--- src/rtl/uart_rx_param.sv ---
`timescale 1ns/1ps
`default_nettype none
// +----------------------------------------------------------------------------+
// | uart_rx_param : 16x-oversampled UART receiver, parameterised framing,      |
// |                 valid/ready output with overrun and break reporting        |
// | Revision      : 1.0                                                        |
// +----------------------------------------------------------------------------+
module uart_rx_param #(
   parameter int CLK_FREQ  = 25_000_000,
   parameter int BAUD      = 115200,
   parameter int DATA_BITS = 8,
   parameter int PARITY    = 0,
   parameter int STOP_BITS = 1
) (
   input  logic                 i_clk,
   input  logic                 i_rst_n,
   input  logic                 uart_rx,
   output logic [DATA_BITS-1:0] o_data,
   output logic                 o_valid,
   input  logic                 i_ready,
   output logic                 o_parity_err,
   output logic                 o_frame_err,
   output logic                 o_overrun,
   output logic                 o_break
);
   localparam int c_DIV   = (CLK_FREQ + 8 * BAUD) / (16 * BAUD);
   localparam int c_DIV_W = $clog2(c_DIV + 1);

   localparam logic [2:0] c_IDLE    = 3'd0;
   localparam logic [2:0] c_START   = 3'd1;
   localparam logic [2:0] c_DATA    = 3'd2;
   localparam logic [2:0] c_PAR     = 3'd3;
   localparam logic [2:0] c_STOP    = 3'd4;
   localparam logic [2:0] c_BRKWAIT = 3'd5;

   logic                 r_rx_meta, r_rx_sync, r_rx_prev;
   logic [2:0]           r_state, w_state_nxt;
   logic [c_DIV_W-1:0]   r_div_cnt;
   logic [3:0]           r_tick_cnt;
   logic [3:0]           r_bit_cnt;
   logic                 r_stop_cnt;
   logic                 r_s7, r_s8;
   logic [DATA_BITS-1:0] r_shift;
   logic                 r_par_bit, r_all_low, r_ferr_acc;
   logic [DATA_BITS-1:0] r_data;
   logic                 r_valid, r_perr, r_ferr, r_overrun, r_break;

   logic w_fall, w_start, w_tick, w_t9, w_t15, w_bit;
   logic w_last_data, w_last_stop, w_decide, w_brk, w_ferr, w_odd, w_perr;
   logic w_load, w_drop, w_brk_pulse;

   always_ff @(posedge i_clk or negedge i_rst_n) begin
      if (!i_rst_n) begin
         r_rx_meta <= 1'b1;
         r_rx_sync <= 1'b1;
         r_rx_prev <= 1'b1;
      end else begin
         r_rx_meta <= uart_rx;
         r_rx_sync <= r_rx_meta;
         r_rx_prev <= r_rx_sync;
      end
   end

   assign w_fall      = r_rx_prev & ~r_rx_sync;
   assign w_start     = (r_state == c_IDLE) && w_fall;
   assign w_tick      = (r_div_cnt == c_DIV_W'(c_DIV - 1));
   assign w_t9        = w_tick && (r_tick_cnt == 4'd9);
   assign w_t15       = w_tick && (r_tick_cnt == 4'd15);
   // Majority vote of the samples at ticks 7, 8 and the current tick 9
   assign w_bit       = (r_s7 & r_s8) | (r_s7 & r_rx_sync) | (r_s8 & r_rx_sync);
   assign w_last_data = (r_bit_cnt == 4'(DATA_BITS - 1));
   assign w_last_stop = (r_stop_cnt == 1'(STOP_BITS - 1));
   assign w_decide    = (r_state == c_STOP) && w_t9 && w_last_stop;
   assign w_brk       = r_all_low & ~w_bit;
   assign w_ferr      = r_ferr_acc | ~w_bit;
   assign w_odd       = (^r_shift) ^ r_par_bit;
   assign w_perr      = (PARITY == 1) ? ~w_odd : (PARITY == 2) ? w_odd : 1'b0;

   always_ff @(posedge i_clk or negedge i_rst_n) begin
      if (!i_rst_n) r_state <= c_IDLE;
      else          r_state <= w_state_nxt;
   end

   always_comb begin
      w_state_nxt = r_state;
      case (r_state)
         c_IDLE:    if (w_fall) w_state_nxt = c_START;
         c_START:   if (w_t9 && w_bit) w_state_nxt = c_IDLE;
                    else if (w_t15) w_state_nxt = c_DATA;
         c_DATA:    if (w_t15 && w_last_data) w_state_nxt = (PARITY != 0) ? c_PAR : c_STOP;
         c_PAR:     if (w_t15) w_state_nxt = c_STOP;
         c_STOP:    if (w_decide) w_state_nxt = w_brk ? c_BRKWAIT : c_IDLE;
         c_BRKWAIT: if (w_tick && r_rx_sync && (r_tick_cnt == 4'd15)) w_state_nxt = c_IDLE;
         default:   w_state_nxt = c_IDLE;
      endcase
   end

   always_comb begin
      w_load      = w_decide && !w_brk && (!r_valid || i_ready);
      w_drop      = w_decide && !w_brk && r_valid && !i_ready;
      w_brk_pulse = w_decide && w_brk;
   end

   // In BRKWAIT the tick counter counts consecutive high ticks instead of bit phase
   always_ff @(posedge i_clk or negedge i_rst_n) begin
      if (!i_rst_n) begin
         r_div_cnt  <= '0;
         r_tick_cnt <= '0;
         r_s7       <= 1'b1;
         r_s8       <= 1'b1;
      end else begin
         r_div_cnt <= (w_start || w_tick) ? '0 : r_div_cnt + c_DIV_W'(1);
         if (w_start || w_brk_pulse)
            r_tick_cnt <= '0;
         else if (w_tick) begin
            if (r_state == c_BRKWAIT)
               r_tick_cnt <= r_rx_sync ? r_tick_cnt + 4'd1 : 4'd0;
            else
               r_tick_cnt <= r_tick_cnt + 4'd1;
         end
         if (w_tick && (r_tick_cnt == 4'd7)) r_s7 <= r_rx_sync;
         if (w_tick && (r_tick_cnt == 4'd8)) r_s8 <= r_rx_sync;
      end
   end

   always_ff @(posedge i_clk or negedge i_rst_n) begin
      if (!i_rst_n) begin
         r_shift    <= '0;
         r_bit_cnt  <= '0;
         r_stop_cnt <= 1'b0;
         r_par_bit  <= 1'b0;
         r_all_low  <= 1'b0;
         r_ferr_acc <= 1'b0;
      end else if (w_start) begin
         r_bit_cnt  <= '0;
         r_stop_cnt <= 1'b0;
         r_par_bit  <= 1'b0;
         r_all_low  <= 1'b1;
         r_ferr_acc <= 1'b0;
      end else begin
         case (r_state)
            c_DATA: begin
               if (w_t9) begin
                  r_shift <= {w_bit, r_shift[DATA_BITS-1:1]};
                  if (w_bit) r_all_low <= 1'b0;
               end
               if (w_t15) r_bit_cnt <= r_bit_cnt + 4'd1;
            end
            c_PAR: begin
               if (w_t9) begin
                  r_par_bit <= w_bit;
                  if (w_bit) r_all_low <= 1'b0;
               end
            end
            c_STOP: begin
               if (w_t9) begin
                  if (w_bit) r_all_low  <= 1'b0;
                  else       r_ferr_acc <= 1'b1;
               end
               if (w_t15) r_stop_cnt <= r_stop_cnt + 1'b1;
            end
            default: ;
         endcase
      end
   end

   always_ff @(posedge i_clk or negedge i_rst_n) begin
      if (!i_rst_n) begin
         r_data    <= '0;
         r_valid   <= 1'b0;
         r_perr    <= 1'b0;
         r_ferr    <= 1'b0;
         r_overrun <= 1'b0;
         r_break   <= 1'b0;
      end else begin
         r_overrun <= w_drop;
         r_break   <= w_brk_pulse;
         if (w_load) begin
            r_valid <= 1'b1;
            r_data  <= r_shift;
            r_perr  <= w_perr;
            r_ferr  <= w_ferr;
         end else if (r_valid && i_ready) begin
            r_valid <= 1'b0;
         end
      end
   end

   assign o_data       = r_data;
   assign o_valid      = r_valid;
   assign o_parity_err = r_perr;
   assign o_frame_err  = r_ferr;
   assign o_overrun    = r_overrun;
   assign o_break      = r_break;
endmodule
`default_nettype wire

--- config.mk ---
export PLATFORM = ihp-sg13g2
export DESIGN_NAME = uart_rx_param
export DESIGN_NICKNAME = d
export VERILOG_FILES = /design/src/rtl/uart_rx_param.sv
export SDC_FILE = /design/constraint.sdc
export NUM_CORES = 1
export LEC_CHECK = 0
export ABC_AREA = 1
export BUFFER_PORTS_ARGS = -buffer_cell sg13g2_buf_4
export CORE_MARGIN = 24
export CORE_UTILIZATION = 45
export CTS_BUF_LIST = sg13g2_buf_4 sg13g2_buf_8
export DETAILED_ROUTE_END_ITERATION = 7
export MAX_ROUTING_LAYER = Metal4
export PLACE_DENSITY = 0.65
export SLEW_MARGIN = 20
export SYNTH_ARGS = -nofsm -noshare
export SYNTH_HDL_FRONTEND = slang
export SYNTH_SLANG_ARGS = --single-unit
--- constraint.sdc ---
create_clock -name i_clk -period 1 [get_ports i_clk]
set_input_delay 0.05 -clock i_clk [delete_from_list [all_inputs] [get_ports i_clk]]
set_output_delay 0.05 -clock i_clk [all_outputs]
set_load 0.02 [all_outputs]
==> results of run 1 <==
[per-layer routing]
layer | up-vias | share of wire, % | wire length [microns] | global-route usage (%)
Metal1 | 941 | - | - | -
Metal2 | 743 | 53 | 3390 | 12.1
Metal3 | 41 | 43 | 2760 | 7.58
Metal4 | 0 | 3.5 | 221 | 0.241
Metal5 | - | 0 | 0 | -
[cells in the mapped netlist, types with 2 or more instances]
| cell type | instances | area, sq um |
|---|---|---|
| nand2_1 | 56 | 406 |
| dfrbpq_1 | 43 | 2110 |
| inv_1 | 22 | 120 |
| nor2_1 | 21 | 152 |
| a21oi_1 | 18 | 163 |
| o21ai_1 | 10 | 90.7 |
| nand3_1 | 9 | 81.6 |
| nand4_1 | 9 | 98.0 |
| nor3_1 | 7 | 63.5 |
| nand2b_1 | 4 | 36.3 |
| nor2_2 | 4 | 43.5 |
| buf_1 | 3 | 21.8 |
| nor2b_1 | 3 | 27.2 |
| and2_1 | 2 | 18.1 |
| buf_4 | 2 | 29.0 |
| inv_2 | 2 | 14.5 |
| nand2_2 | 2 | 21.8 |
| xor2_1 | 2 | 29.0 |
[metrics by stage]
step           worst slack (ns)  TNS (ns)
2_1_floorplan           -0.0471    -0.479
3_3_place_gp            -0.0930    -0.992
3_5_place_dp             -0.133     -1.71
4_1_cts                  -0.121     -1.99
5_1_grt                  -0.257     -6.39
6_report                 -0.143     -2.95
[cells in the final DEF (no fill, tap or decap), types with 3 or more instances in the layout]
cell | synthesis | final
nand3_1 | 9 | 9
buf_1 | 3 | 55
buf_2 | 1 | 6
nor2_1 | 21 | 16
buf_4 | 2 | 25
dfrbpq_2 | 0 | 7
buf_8 | 0 | 6
inv_2 | 2 | 6
nor3_1 | 7 | 6
inv_1 | 22 | 23
a21oi_1 | 18 | 10
nand2_2 | 2 | 25
nand2_1 | 56 | 33
o21ai_1 | 10 | 10
nand2b_1 | 4 | 3
dfrbpq_1 | 43 | 36
nor2_2 | 4 | 9
a21oi_2 | 0 | 8
nand4_1 | 9 | 9
[logic make-up (layout without fill, tap and decap cells)]
kind of cell    Yosys count  count (layout)  share of synthesized area (%)
simple gates            119             119                           27.2
flops                    43              43                           58.5
buf+inv                  30             122                           5.39
compound gates           28              28                           7.05
xor+xnor                  3               3                           1.21
other cells               1               1                          0.202
mux                       1               1                          0.504
[power groups by stage]
stage                     clock (mW)  combinational [mW]  sequential [mW]
final                          0.726               0.675             2.67
after CTS                      0.749               0.628             2.66
after global placement             0               0.568             2.68
after floorplan                    0               0.324             2.69
after detailed placement           0               0.587             2.69
after global routing           0.814               0.761             2.68
[path summary, 6_finish.rpt]
| check | depth (start not counted) | to | from |
|---|---|---|---|
| max reg2reg | 11 | o_data[0] | r_div_cnt[1] |
| max in group asynchronous | 2 | r_shift[3] | i_rst_n |
| min in group i_clk | 3 | o_overrun | i_ready |
| min reg2reg | 0 | r_rx_sync | r_rx_meta |
| min | 1 | o_data[1] | i_rst_n |
| max | 11 | o_data[0] | r_div_cnt[1] |
[worst max-delay path: cells and delay by family (launching register included)]
| kind | cells | cell delay (ns) |
|---|---|---|
| simple gates | 9 | 0.66 |
| flops | 1 | 0.19 |
| buf+inv | 2 | 0.16 |
[final cells by class]
| type | count | area (sq um) |
|---|---|---|
| Inverter | 24 | 142 |
| Fill cell | 442 | 3040 |
| Timing Repair Buffer | 84 | 844 |
| Clock buffer | 9 | 131 |
| Sequential cell | 43 | 2120 |
| Clock inverter | 5 | 27.2 |
| Tie cell | 1 | 7.26 |
| Multi-Input combinational cell | 151 | 1460 |
[timing repair]
| action | CTS | global route |
|---|---|---|
| gates resized for setup | 29 | 23 |
| pin swaps | 7 | 8 |
| hold buffers | 1 | 0 |
| endpoints found under the hold margin | 1 | 0 |
| setup buffers | 13 | 7 |
| setup endpoints to repair | 28 | 37 |
[sequential cells by signal, indices dropped and copies added (netlist names), 3 cells and up]
register / flops
r_bit_cnt: 4
r_shift: 8
r_tick_cnt: 4
o_data: 8
r_state: 3
r_div_cnt: 4
==> impl_metrics.ini, run 1 <==
[worst_hold_path]
hold_class = input port to async pin

[critical_path]
critPathMostFrequentCell = nand2_2
worstPathArrival_ns = 1.25
worst-path-max-fanout = 8
slowest_stage = dfrbpq_2
critPathMaxStageDelay_ns = 0.19
end_kind = flip-flop
critical_path_class = flip-flop to flip-flop
rrSetupSlack_ns = -0.14
path_cells = inv_2, nand2_2, nor2_2, nand3_1, nor2b_2, nand2_2, nor2_2, nand3_1, buf_8, nand2_2, nand2_1
critPathLaunchType = flip-flop
required_ns = 1.11

[pwr]
p_sw_mw = 0.819
ir_drop_mv = 7.52
power_frac_comb_pct = 16.6
power.internal_mw = 3.25
p_per_area_nw_per_um2 = 861
swShare_pct = 20.1
total_power_mw = 4.07
power_frac_seq_pct = 65.6
pwr-share-clk_pct = 17.8
p_leak_nw = 212

[detailed_routing]
wl_per_cell_microns = 20.1
via_count = 1725
vias_per_cell = 5.44
drtIter0Drc = 93
postRouteAntennaNets = 0
routed_wl_mm = 6.37
dr.pass1.iters = 4
drc = 0

[global_routing]
antenna_found_initial = 0
grt.overflow.total = 0
grt_pass1_wl_mm = 10.4
grt_max_degree = 9
grt_usage_pct = 6.74
grt_pass1_vias = 1806

[yosys]
synth_cell_types = 24
netlist_instances = 225
ys_ff_latch = 43
synthFlopType = dfrbpq_1
avgSynthCellArea_sq_um = 16.0
synth_warnings = 1
syn_area_sq_um = 3600
synth-seq-area-share_pct = 58.5
syn_nets = 229

[floorplan]
rows = 23
dieArea_sq_um = 18900
ioPinCount = 17
die_w_microns = 137
start_util_pct = 46.4
fp.dieH_microns = 137
taps = 0
core_area_sq_um = 7760

[placed_design]
postPlaceCellArea_sq_um = 4220
portBuffers = 15
dpl.cell_count = 288
hpwl_mm = 4.53
gp_congestion = 0.612

[clocking]
cts_tree = built
clk_pin_slew_worst_paths_ns = 0.04
clockRootBuffer = buf_4
numCtsBuffers = 9
clk_latency_ns = 0.23
clkSinkCount = 43
clk_path_buf_depth = 2
h-tree-depth = 3

[finish]
antenna_cells = 0
final_area_sq_um = 4720
drive_gt1_share_pct = 30.6
fin_nets = 318
syn2layout_area_growth_pct = 31.2
final_core_util_pct = 60.9
finalNonFillerCells = 317

[sta]
rsz0062_at_grt = true
worst_pin_slew_ns = 0.245
finalClockSkew_ns = 0.00727
drv_fanout = 0
finalWorstSetupSlack_ns = -0.143
setup_viol = 32
holdWs_ns = 0.0376
fin_crit_sh_pct = 114
hold_violations = 0
maxSlewHeadroom_pct = 90.2
drv_slew = 0
fin_crit_ns = 1.14
fmax_mhz = 875

[run]
drv_cap = 0

[run_status]
outcome = finished, violations left
failed_checks = negative setup slack
Power figures use the tool's default switching activity.
==> run 2, diff against run 1 <==
--- a/config.mk
+++ b/config.mk
@@ -12,8 +12,7 @@
 export CTS_BUF_LIST = sg13g2_buf_4 sg13g2_buf_8
 export DETAILED_ROUTE_END_ITERATION = 7
 export MAX_ROUTING_LAYER = Metal4
-export PLACE_DENSITY = 0.65
-export SLEW_MARGIN = 20
+export PLACE_DENSITY_LB_ADDON = 0.12
 export SYNTH_ARGS = -nofsm -noshare
 export SYNTH_HDL_FRONTEND = slang
 export SYNTH_SLANG_ARGS = --single-unit
==> run 2 against run 1 <==
Effect of this change:
- the flow still finishes with violations (negative setup slack)
- total power up 0.93%
- fmax shrank 1.5%
- clock power grew 2%
- first-iteration DRC count fell by 37%
- combinational power increased by 5.5%
- sequential cell count unchanged
- count of clock-buffer cells in the layout did not move
- largest cell class unchanged
- clock skew is 0.0017 ns lower
==> impl_metrics.ini, run 2 (synthesis gave the netlist of run 1 again) <==
[run_status]
outcome = finished, violations left
failed_checks = negative setup slack

[clocking]
clockRootBuffer = buf_4
h-tree-depth = 3
clkSinkCount = 43
numCtsBuffers = 9
clk_path_buf_depth = 2
clk_latency_ns = 0.23
clk_pin_slew_worst_paths_ns = 0.05
cts_tree = built

[pwr]
p_per_area_nw_per_um2 = 857
ir_drop_mv = 10.6
p_leak_nw = 213
total_power_mw = 4.11

[sta]
fin_crit_sh_pct = 116
finalWorstSetupSlack_ns = -0.161
holdWs_ns = 0.0310
finalClockSkew_ns = 0.00558
fmax_mhz = 862
worst_pin_slew_ns = 0.238
hold_violations = 0
maxSlewHeadroom_pct = 90.5
fin_crit_ns = 1.16
drv_fanout = 0
rsz0062_at_grt = true
drv_slew = 0
setup_viol = 32

[detailed_routing]
routed_wl_mm = 6.14
wl_per_cell_microns = 19.1
dr.pass1.iters = 4
via_count = 1707
drc = 0
vias_per_cell = 5.30
postRouteAntennaNets = 0
drtIter0Drc = 59
route.metal3.wl_mm = 2.82
wl_metal2_mm = 3.28
metal4_wirelength_microns = 42

[placed_design]
gp_congestion = 0.601
dpl_worst_slack_ns = -0.187
hpwl_mm = 4.37
dpl.cell_count = 292
postPlaceCellArea_sq_um = 4240
portBuffers = 15

[critical_path]
end_kind = flip-flop
critPathMaxStageDelay_ns = 0.19
required_ns = 1.12
critPathLaunchType = flip-flop
path_cells = inv_2, nand2_2, nor2_2, nand3_1, nor2b_2, nand2_2, nor2_2, nand3_1, buf_4, nand2_1, nand2_1
critical_path_class = flip-flop to flip-flop
worst-path-max-fanout = 7
slowest_stage = dfrbpq_2
worstPathArrival_ns = 1.28

[finish]
final_area_sq_um = 4790
mostFrequentLayoutCells = buf_1 (54), dfrbpq_1 (39), nand2_1 (31)
antenna_cells = 0
finalNonFillerCells = 322
drive_gt1_share_pct = 33.2
final_common_cell = buf_1
fin_nets = 323
syn2layout_area_growth_pct = 33.1

[floorplan]
dieArea_sq_um = 18900
rows = 23
fp.dieH_microns = 137
die_w_microns = 137
taps = 0
core_area_sq_um = 7760
ioPinCount = 17
start_util_pct = 46.4

[global_routing]
antenna_found_initial = 0
grt_usage_pct = 6.64
grt.overflow.total = 0
grt_max_degree = 9
grt_pass1_wl_mm = 10.4
grt_pass1_vias = 1843

[run]
drv_cap = 0

[worst_hold_path]
hold_class = input port to async pin
run 2: cell type report:
type,instances,area (sq um)
flip-flops and latches,43,2110
repair buffers,89,876
fillers,416,2970
clock buffers,9,131
clock inverters,5,27.2
multi-input cells,151,1490
inverters,24,145
tie cells,1,7.26
run 2: repair_timing:
item | CTS | global route
hold endpoints to repair | 1 | 0
setup buffers | 19 | 2
endpoints found under the setup margin | 33 | 39
resized for setup | 40 | 20
hold buffers | 1 | 0
pin swaps | 12 | 6
run 2: where the power goes:
group / internal (mW) / switching, mW
Sequential: 2.58 / 0.0794
Clock: 0.346 / 0.393
Combinational: 0.332 / 0.380
Total: 3.25 / 0.852
run 2: layer usage:
layer / share of wire [%] / vias to the layer above / GRT usage [%]
Metal5: 0 / - / -
Metal4: 0.68 / 0 / 0
Metal3: 46 / 11 / 7.89
Metal2: 53 / 750 / 11.6
Metal1: - / 946 / -
run 2: through the flow:
stage,setup TNS [ns],utilization (%)
2_1_floorplan,-0.479,-
3_3_place_gp,-2.14,54.6
3_5_place_dp,-2.67,54.6
4_1_cts,-3.61,61.0
5_1_grt,-7.08,61.8
6_report,-3.64,61.8
run 2: path summary, 6_finish.rpt:
path | start | endpoint | slack, ns | cells past startpoint
min in group i_clk | i_ready | o_overrun | 0.09 | 3
worst max register to register | r_div_cnt[1] | o_data[2] | -0.16 | 11
worst max-delay path | r_div_cnt[1] | o_data[2] | -0.16 | 11
worst min register to register | r_rx_meta | r_rx_sync | 0.20 | 0
max in group asynchronous | i_rst_n | o_data[1] | 0.60 | 3
worst min-delay path | i_rst_n | r_ferr_acc | 0.03 | 1
run 2: worst max-delay path, delay by kind of cell (launching register included):
kind / cells / cell delay, ns
AND/OR/NAND/NOR: 9 / 0.67
buffers and inverters: 2 / 0.17
flip-flops: 1 / 0.19
